`config.mk`:
```
export PLATFORM = asap7
export DESIGN_NAME = adat_rx_stream_out
export DESIGN_NICKNAME = d
export VERILOG_FILES = /design/src/rtl/adat_rx_adat_pkg.sv /design/src/rtl/adat_rx_frame_fifo.sv /design/src/rtl/adat_rx_stream_out.sv
export SDC_FILE = /design/constraint.sdc
export NUM_CORES = 1
export LEC_CHECK = 0
export BUFFER_PORTS_ARGS = -buffer_cell BUFx4_ASAP7_75t_R
export CAP_MARGIN = 20
export CELL_PAD_IN_SITES_DETAIL_PLACEMENT = 1
export CELL_PAD_IN_SITES_GLOBAL_PLACEMENT = 1
export CORE_UTILIZATION = 45
export CORNER = WC
export CTS_CLUSTER_DIAMETER = 30
export DETAILED_ROUTE_END_ITERATION = 8
export HOLD_SLACK_MARGIN = 2.0
export PLACE_DENSITY_LB_ADDON = 0.08
export SYNTH_ARGS = -nofsm -noshare
export SYNTH_HDL_FRONTEND = slang
export SYNTH_HIERARCHICAL = 1
export SYNTH_MINIMUM_KEEP_SIZE = 0
export SYNTH_SLANG_ARGS = --single-unit
export TNS_END_PERCENT = 5
```
`constraint.sdc`:
```
# times in ps, capacitances in fF
create_clock -name i_clk -period 1175 [get_ports i_clk]
set_clock_uncertainty 5 [all_clocks]
set_input_delay 235 -clock i_clk [delete_from_list [all_inputs] [get_ports i_clk]]
set_output_delay 235 -clock i_clk [all_outputs]
set_load 0.5 [all_outputs]
```
`src/rtl/adat_rx_adat_pkg.sv`:
```
// Shared types and constants for the ADAT receive path: the frame record
// carried between the receiver and the stream output stage.
package adat_rx_adat_pkg;

  localparam int NUM_CHANNELS = 8;
  localparam int SAMPLE_WIDTH = 24;
  localparam logic [2:0] LAST_CHAN = 3'(NUM_CHANNELS - 1);

  typedef struct packed {
    logic [3:0]                                     user;
    logic [0:NUM_CHANNELS-1][SAMPLE_WIDTH-1:0]      samples;
  } AdatFrame;

  typedef enum logic {
    IDLE,
    SEND
  } StreamState;

endpackage

```
`src/rtl/adat_rx_frame_fifo.sv`:
```
// Frame FIFO for decoded ADAT frames; exposes the head and the entry behind it
// so the stream stage can start the next frame without an idle cycle.
module adat_rx_frame_fifo
  import adat_rx_adat_pkg::*;
#(
  parameter int DEPTH   = 4,
  parameter int LEVEL_W = $clog2(DEPTH) + 1
) (
  input  logic               clk,
  input  logic               rst_n,
  input  logic               push,
  input  logic               pop,
  input  logic               flush,
  input  AdatFrame           wr_data,
  output AdatFrame           head,
  output AdatFrame           next,
  output logic               full,
  output logic               empty,
  output logic [LEVEL_W-1:0] level
);

  localparam int AW = $clog2(DEPTH);
  localparam logic [LEVEL_W-1:0] PTR_ONE = LEVEL_W'(1);

  AdatFrame           mem [DEPTH];
  logic [LEVEL_W-1:0] wr_ptr;
  logic [LEVEL_W-1:0] rd_ptr;
  logic [LEVEL_W-1:0] rd_next;
  logic               do_write;
  logic               do_pop;

  assign rd_next  = rd_ptr + PTR_ONE;
  assign level    = wr_ptr - rd_ptr;
  assign empty    = (wr_ptr == rd_ptr);
  assign full     = (wr_ptr[AW] != rd_ptr[AW]) && (wr_ptr[AW-1:0] == rd_ptr[AW-1:0]);
  assign do_pop   = pop && !empty;
  // A pop in the same cycle frees the slot being written, so full need not block it.
  assign do_write = push && (!full || do_pop);

  assign head = mem[rd_ptr[AW-1:0]];
  assign next = mem[rd_next[AW-1:0]];

  always_ff @(posedge clk or negedge rst_n) begin
    if (!rst_n) begin
      wr_ptr <= '0;
      rd_ptr <= '0;
    end else begin
      if (do_pop)
        rd_ptr <= rd_next;
      // Flush keeps only the head entry; everything queued behind it is discarded.
      if (flush)
        wr_ptr <= empty ? rd_ptr : rd_next;
      else if (do_write)
        wr_ptr <= wr_ptr + PTR_ONE;
    end
  end

  always_ff @(posedge clk) begin
    if (do_write)
      mem[wr_ptr[AW-1:0]] <= wr_data;
  end

endmodule

```
`src/rtl/adat_rx_stream_out.sv`:
```
// Buffers decoded ADAT frames and replays them as a ready/valid sample stream.
// Optional statistics (drop counter, level high-watermark): ADAT_RX_STREAM_STATS_EN.
module adat_rx_stream_out
  import adat_rx_adat_pkg::*;
#(
  parameter int FIFO_DEPTH = 4,
  parameter int LEVEL_W    = $clog2(FIFO_DEPTH) + 1
) (
  input  logic               i_clk,
  input  logic               i_rst,
  input  logic [0:7][23:0]   i_channels,
  input  logic [3:0]         i_user,
  input  logic               i_valid,
  input  logic               i_locked,
  output logic [23:0]        o_tdata,
  output logic [2:0]         o_tchan,
  output logic [3:0]         o_tuser,
  output logic               o_tlast,
  output logic               o_tvalid,
  input  logic               i_tready,
  output logic [LEVEL_W-1:0] o_level,
  output logic               o_overflow,
  output logic [15:0]        o_drop_count,
  output logic [LEVEL_W-1:0] o_max_level
);

  StreamState         state;
  StreamState         next_state;
  AdatFrame           push_frame;
  AdatFrame           fifo_head;
  AdatFrame           fifo_next;
  AdatFrame           load_frame;
  logic               fifo_full;
  logic               fifo_empty;
  logic [LEVEL_W-1:0] fifo_level;
  logic               push;
  logic               pop;
  logic               flush;
  logic               drop;
  logic               beat;
  logic               load_head;
  logic               load_next;
  logic [2:0]         next_chan;

  assign push_frame = {i_user, i_channels};
  assign push       = i_valid && i_locked;
  assign flush      = !i_locked;
  assign beat       = o_tvalid && i_tready;
  assign drop       = push && fifo_full && !pop;
  assign next_chan  = o_tchan + 3'd1;
  assign load_frame = load_next ? fifo_next : fifo_head;
  assign o_level    = fifo_level - LEVEL_W'(state == SEND);

  adat_rx_frame_fifo #(
    .DEPTH   (FIFO_DEPTH),
    .LEVEL_W (LEVEL_W)
  ) u_fifo (
    .clk     (i_clk),
    .rst_n   (i_rst),
    .push    (push),
    .pop     (pop),
    .flush   (flush),
    .wr_data (push_frame),
    .head    (fifo_head),
    .next    (fifo_next),
    .full    (fifo_full),
    .empty   (fifo_empty),
    .level   (fifo_level)
  );

  always_ff @(posedge i_clk or negedge i_rst) begin
    if (!i_rst)
      state <= IDLE;
    else
      state <= next_state;
  end

  always_comb begin
    next_state = state;
    load_head  = 1'b0;
    load_next  = 1'b0;
    pop        = 1'b0;
    case (state)
      IDLE: begin
        if (!fifo_empty && i_locked) begin
          load_head  = 1'b1;
          next_state = SEND;
        end else if (!fifo_empty) begin
          // A frame left waiting when lock drops is stale; discard it too.
          pop = 1'b1;
        end
      end
      SEND: begin
        if (beat && (o_tchan == LAST_CHAN)) begin
          pop = 1'b1;
          if (i_locked && (fifo_level > LEVEL_W'(1)))
            load_next = 1'b1;
          else
            next_state = IDLE;
        end
      end
      default: next_state = IDLE;
    endcase
  end

  always_ff @(posedge i_clk or negedge i_rst) begin
    if (!i_rst) begin
      o_tdata    <= '0;
      o_tchan    <= '0;
      o_tuser    <= '0;
      o_tlast    <= 1'b0;
      o_tvalid   <= 1'b0;
      o_overflow <= 1'b0;
    end else begin
      o_overflow <= drop;
      if (load_head || load_next) begin
        o_tdata  <= load_frame.samples[0];
        o_tchan  <= '0;
        o_tuser  <= load_frame.user;
        o_tlast  <= 1'b0;
        o_tvalid <= 1'b1;
      end else if (beat) begin
        if (o_tchan == LAST_CHAN) begin
          o_tvalid <= 1'b0;
          o_tlast  <= 1'b0;
        end else begin
          o_tchan <= next_chan;
          o_tdata <= fifo_head.samples[next_chan];
          o_tlast <= (next_chan == LAST_CHAN);
        end
      end
    end
  end

`ifdef ADAT_RX_STREAM_STATS_EN
  always_ff @(posedge i_clk or negedge i_rst) begin
    if (!i_rst) begin
      o_drop_count <= '0;
      o_max_level  <= '0;
    end else begin
      if (drop && (o_drop_count != 16'hFFFF))
        o_drop_count <= o_drop_count + 16'd1;
      if (o_level > o_max_level)
        o_max_level <= o_level;
    end
  end
`else
  assign o_drop_count = '0;
  assign o_max_level  = '0;
`endif

endmodule

```
======== Word level (Yosys, flattened, before mapping) ========
Memories as Yosys holds them, arrays and structs flattened.
Index checks and enable logic that the tools add are counted.
word-level totals
  bits in writable memories ............... 784
  memory bits (read-only) ................. 0
  register bits ........................... 41
  memories ................................ 1
  latch bits .............................. 0
  logic and storage cells ................. 77
memory list
  name        words  bits a word  rd ports  clocked after Yosys merged registers in  wr ports  RTL line                  RTL
  u_fifo.mem  4      196          2         0                                        1         adat_rx_frame_fifo.sv:25  AdatFrame mem [DEPTH];
operators by class
  mux-type cells .......................... 32
  add/subtract/negate cells ............... 5
  equal/unequal tests ..................... 7
  multipliers ............................. 0
  reductions and logical operators ........ 19
  bitwise logic cells ..................... 2
  shift-type cells ........................ 0
  $lt $le $gt $ge ......................... 2
  div/mod/pow operators ................... 0
operator list
  operator                                                                          number
  196-bit 2-to-1 mux                                                                1
  24-bit 2-to-1 mux                                                                 5
  24-bit binary-select mux with 3-bit select                                        1
  3-bit 2-to-1 mux                                                                  6
  1-bit 2-to-1 mux                                                                  17
  1-bit logical AND                                                                 10
  3-bit by 1-bit adder with 3-bit output (second input constant)                    3
  3-bit == test (second input constant)                                             2
  4-bit >= comparator (second input constant)                                       1
  2-bit by 1-bit != test with 1-bit output (second input constant)                  2
  3-bit inverter with 4-bit output                                                  1
  1-bit one-hot mux with 2 select lines                                             2
  2-bit AND reduction                                                               2
  2-bit nonzero test                                                                2
  3-bit == test                                                                     1
  3-bit by 1-bit greater-than comparator with 1-bit output (second input constant)  1
  1-bit logical NOT                                                                 3
  3-bit by 1-bit subtractor with 3-bit output                                       1
  3-bit subtractor                                                                  1
  2-bit == test                                                                     1
  1-bit logical OR                                                                  2
  1-bit != test                                                                     1
  1-bit inverter                                                                    1

======== Longest topological paths before layout ========
  word-level depth ........................ 10
  depth in mapped cells ................... 15

======== By module ========
The synthesis kept the hierarchy.
modules (own cells, without submodules)
  module              instances  cells each  area each (sq um)  sequential area each (sq um)
  adat_rx_frame_fifo  1          5,194       619.286            230.889
  adat_rx_stream_out  1          443         54.456             13.268

======== Worst setup path before layout ========
OpenSTA, ideal clock, no wires.
  path type ............................... reg-to-reg
  start point ............................. register u_fifo.rd_ptr[0]
  end point ............................... register o_tdata[2]
  period minus slack after synthesis ...... 786.5 ps
  required time ........................... 1,130.9 ps
  arrival ................................. 742.4 ps
  stages on the path, launching flop included .. 16
  library setup time ...................... 39.1 ps
  path buffers ............................ 7
  setup slack ............................. 388.5 ps
  cells stage by stage .................... DFFASRHQNx1 -> BUFx4f -> BUFx2 -> INVx1 -> BUFx2 -> BUFx2 -> NAND2x1 -> FAx1 -> INVx1 -> OAI21x1 -> OR5x1 -> BUFx3 -> OA211x2 -> BUFx6f -> BUFx12f -> AOI211x1
on the way
  longest elaborated chain between the ends .. 9
ends and longest elaborated chain
  item                                                                                             RTL line                   RTL
  from (decl)                                                                                      adat_rx_frame_fifo.sv:27   logic [LEVEL_W-1:0] rd_ptr;
  from (signal assigned)                                                                           adat_rx_frame_fifo.sv:49   rd_ptr <= rd_next;
  3-bit subtractor *                                                                               adat_rx_frame_fifo.sv:33   assign level = wr_ptr - rd_ptr;
  net fifo_level[1]                                                                                adat_rx_stream_out.sv:35   logic [LEVEL_W-1:0] fifo_level;
  3-bit by 1-bit greater-than comparator with 1-bit output *                                       adat_rx_stream_out.sv:96   if (i_locked && (fifo_level > LEVEL_W'(1)))
  1-bit logical AND *                                                                              adat_rx_stream_out.sv:96
  1-bit 2-to-1 mux *                                                                               adat_rx_stream_out.sv:96
  1-bit 2-to-1 mux *                                                                               adat_rx_stream_out.sv:94   if (beat && (o_tchan == LAST_CHAN)) begin
  1-bit 2-to-1 mux *                                                                               adat_rx_stream_out.sv:83   case (state)
  1-bit logical OR                                                                                 adat_rx_stream_out.sv:116  if (load_head || load_next) begin
  2-bit by 1-bit != test with 1-bit output (no line) / 2-bit nonzero test (equally long branches)  n/a
  2-bit AND reduction (no line)                                                                    n/a
  to (signal assigned)                                                                             adat_rx_stream_out.sv:117  o_tdata <= load_frame.samples[0];
  to (signal assigned)                                                                             adat_rx_stream_out.sv:128  o_tdata <= fifo_head.samples[next_chan];
  to (decl)                                                                                        adat_rx_stream_out.sv:15   output logic [23:0] o_tdata,
Mark *: on every way through the listed nets, which the timed path passes. The rest lies on a longest branch. The select of a mux whose other input is x is not followed.
A chain may end at the register's enable or synchronous reset.

======== Worst setup path after layout ========
  start point ............................. register u_fifo.rd_ptr[0]
  end point ............................... output o_level[2]
on the way
  longest elaborated chain between the ends .. 2
ends and longest elaborated chain
  item                                         RTL line                  RTL
  3-bit subtractor                             adat_rx_frame_fifo.sv:33
  net fifo_level[1]                            adat_rx_stream_out.sv:35
  3-bit by 1-bit subtractor with 3-bit output  adat_rx_stream_out.sv:52  assign o_level = fifo_level - LEVEL_W'(state == SEND);
  to (decl)                                    adat_rx_stream_out.sv:21  output logic [LEVEL_W-1:0] o_level,
The timed path passes the listed nets, and every way through them passes these cells.

==> summary.md <==
Setup path
• **delay of the slowest cell on the worst path** 100 ps
• **family with the most delay on the worst path** buffers and inverters
• **worst path arrival time** 747 ps
• **critical-path maximum fanout** 51
• **kind of start point of the critical path** register
• **chain of cells forming the critical path** BUFx5 > INVx2 > NAND2x1 > FAx1 > INVx1 > OR3x1 > XNOR2x2 > BUFx4
• **internal reg-to-reg setup slack** 256 ps
• **cell at the slowest stage of the critical path** INVx2
• **buffer and inverter count on the worst path** 4
• **RR Endpoint** u_fifo/mem[1][155]
• **worst reg-to-reg path cell count** 10
• **critical path depth in cells** 8
• **required arrival time at the worst endpoint** 935 ps
• **Worst setup EP type** output pin
• **Worst Path Class, Setup** register to output pin
• **worst r2r src** u_fifo/wr_ptr[0]

Floorplanning
• **standard-cell row count** 133
• **starting density of the core** 45.2%
• **Die Y-Extent** 38.0 um
• **full die area** 0.00144 mm^2
• **Die X-Extent** 38.0 um
• **count of boundary I/O pins** 257
• **core footprint** 0.00129 mm^2

Final layout
• **antenna diode instance count** 0
• **combined area of the multi-input logic cells** 282 um^2
• **area taken by flip-flops and latches** 244 um^2
• **proportion of layout cells with a drive suffix above 1** 17.3%
• **share of the core filled with cells in the final layout** 47.4%
• **Final Cell Area** 612 um^2
• **number of inserted filler cells in the final layout** 8456
• **final net count** 4915
• **Syn-to-layout area delta** 5.01%

Worst hold path
• **Worst Hold Depth** 1
• **path category of the worst min-delay check** register to register
• **critical hold path startpoint** o_tdata[18]
• **Worst Hold Endpoint** o_tdata[18]

Power and ir drop
• **Power, Total** 4020 uW
• **leakage dissipation** 6.58 uW
• **power per cell area** 6570 mW/mm^2
• **maximum VDD drop** 1.93 mV

Clocking
• **Max Buffers Root-to-Sink** 3
• **clock tree from TritonCTS** built
• **number of buffers created by CTS** 49
• **setup bufs post-CTS** 0
• **hold bufs inserted after CTS** 0
• **Resized cells post-CTS** 0
• **Sink Count** 825
• **clock-pin slew of the registers on the worst-case setup and hold paths** 26 ps
• **CTS HTree Levels** 2
• **library cell used as clock root buffer** BUFx8
• **clock insertion delay at the later pin of the skew report** 155 ps

Global route
• **global routing usage summed across all routing layers** 11.3%
• **maximum number of pins on one net before global-route repair** 84
• **vias in the first global route** 35300
• **remaining global-route overflow** 0
• **wire length of the first global-routing pass** 20.5 mm

Status
• **run status** finished, final reports clean

Placed design
• **DPL Wire Length** 9.36 mm
• **buffers added on ports** 237
• **GPL Wtd Cong** 0.576
• **total cell area at the placement stage** 590 um^2

Drt
• **total vias in the final route** 37800
• **detail-routed net length per standard cell** 2.73 um
• **routed vias/inst** 7.44
• **drt first pass iters** 4
• **DRC errors left** 0
• **number of violations reported at the end of detailed-routing iteration 0** 978
• **wire length after detailed routing** 13.9 mm
• **antenna viol nets, final** 0

STA
• **slew of the pin with the lowest slew margin** 309 ps
• **final total negative setup slack** 0 ps
• **final-report setup violation count** 0
• **worst-case hold slack** 86.9 ps
• **max-slew violation count** 0
• **setup repair after global routing missed its margin** false
• **Tmin final** 987 ps
• **final period utilization** 84.0%
• **endpoints failing hold** 0
• **relative max-transition margin** 3.30%
• **FMAX** 1010 MHz

Synthesis
• **yosys warns** 33
• **Post-Synthesis Cells** 4696
• **average cell area after synthesis** 0.124 um^2
• **Post-Synthesis Cell Area** 583 um^2

Job
• **# Max-Cap Violations** 0

[power by group]
part	total (uW)	internal [uW]	switching [uW]	leakage [uW]
Combinational	1920	1010	909	3.61
Clock	544	307	236	0.477
Sequential	1560	1290	266	2.50
Total	4020	2610	1410	6.58
[state kept, by name (all words and copies together), names as in the netlist]
signal,flops
o_overflow,1
o_tchan,3
o_tdata,24
o_tlast,1
o_tuser,4
o_tvalid,1
state,1
u_fifo/mem,784
u_fifo/rd_ptr,3
u_fifo/wr_ptr,3
[cell usage in the layout, fill, tap and decap left out, types with 3 or more instances in the layout]
master,instances
OAI21x1,34
OA21x2,9
AND2x2,50
AO21x1,1227
BUFx8,10
BUFx16f,45
OR2x2,32
AO221x1,6
BUFx4,237
AOI211x1,36
AO222x2,22
XOR2x2,3
AOI21x1,4
TIEHIx1,41
BUFx6f,15
NAND2x1,237
DFFASRHQNx1,41
INVx3,4
BUFx24,5
OA211x2,231
BUFx4f,6
XNOR2x2,10
DFFHQNx1,784
BUFx10,11
AND3x1,34
OR4x1,3
OR3x1,12
INVx2,3
BUFx3,10
NOR2x1,987
AND4x2,4
BUFx2,33
OAI22x1,18
AO21x2,51
INVx1,438
BUFx5,21
TIELOx1,19
[routing by layer]
metal	track usage, %	vias to the layer above	wire [um]
M3	23.2	1242	6670
M6	0	0	2
M7	0	-	0
M4	2.69	222	890
M5	1.50	2	256
M2	27.5	21000	6060
M1	-	15400	-
[how the worst max path moves through the flow]
stage	slack, ps	to	from
global placement	293	u_fifo/mem[1][120]	i_tready
CTS	178	o_level[2]	u_fifo/rd_ptr[0]
detailed placement	281	u_fifo/mem[1][97]	i_tready
global route	152	o_level[2]	u_fifo/rd_ptr[0]
finish	188	o_level[2]	u_fifo/rd_ptr[0]
floorplan	415	o_tdata[2]	u_fifo/rd_ptr[0]
[per-stage QoR]
step,worst slack (ps),instances
floorplan,415,4753
global placement,293,4995
detailed placement,281,4995
CTS,178,5086
global route,152,5086
finish,188,5086
[area by class of cell]
cell class / count / area share, %
clock buffers: 84 / 3.56
inverters: 442 / 3.18
clock inverters: 7 / 0.140
multi-input cells: 3026 / 46.1
well taps: 333 / 1.59
repair buffers: 309 / 5.16
flip-flops and latches: 825 / 39.9
tie cells: 60 / 0.429
Power figures use the tool's default switching activity.
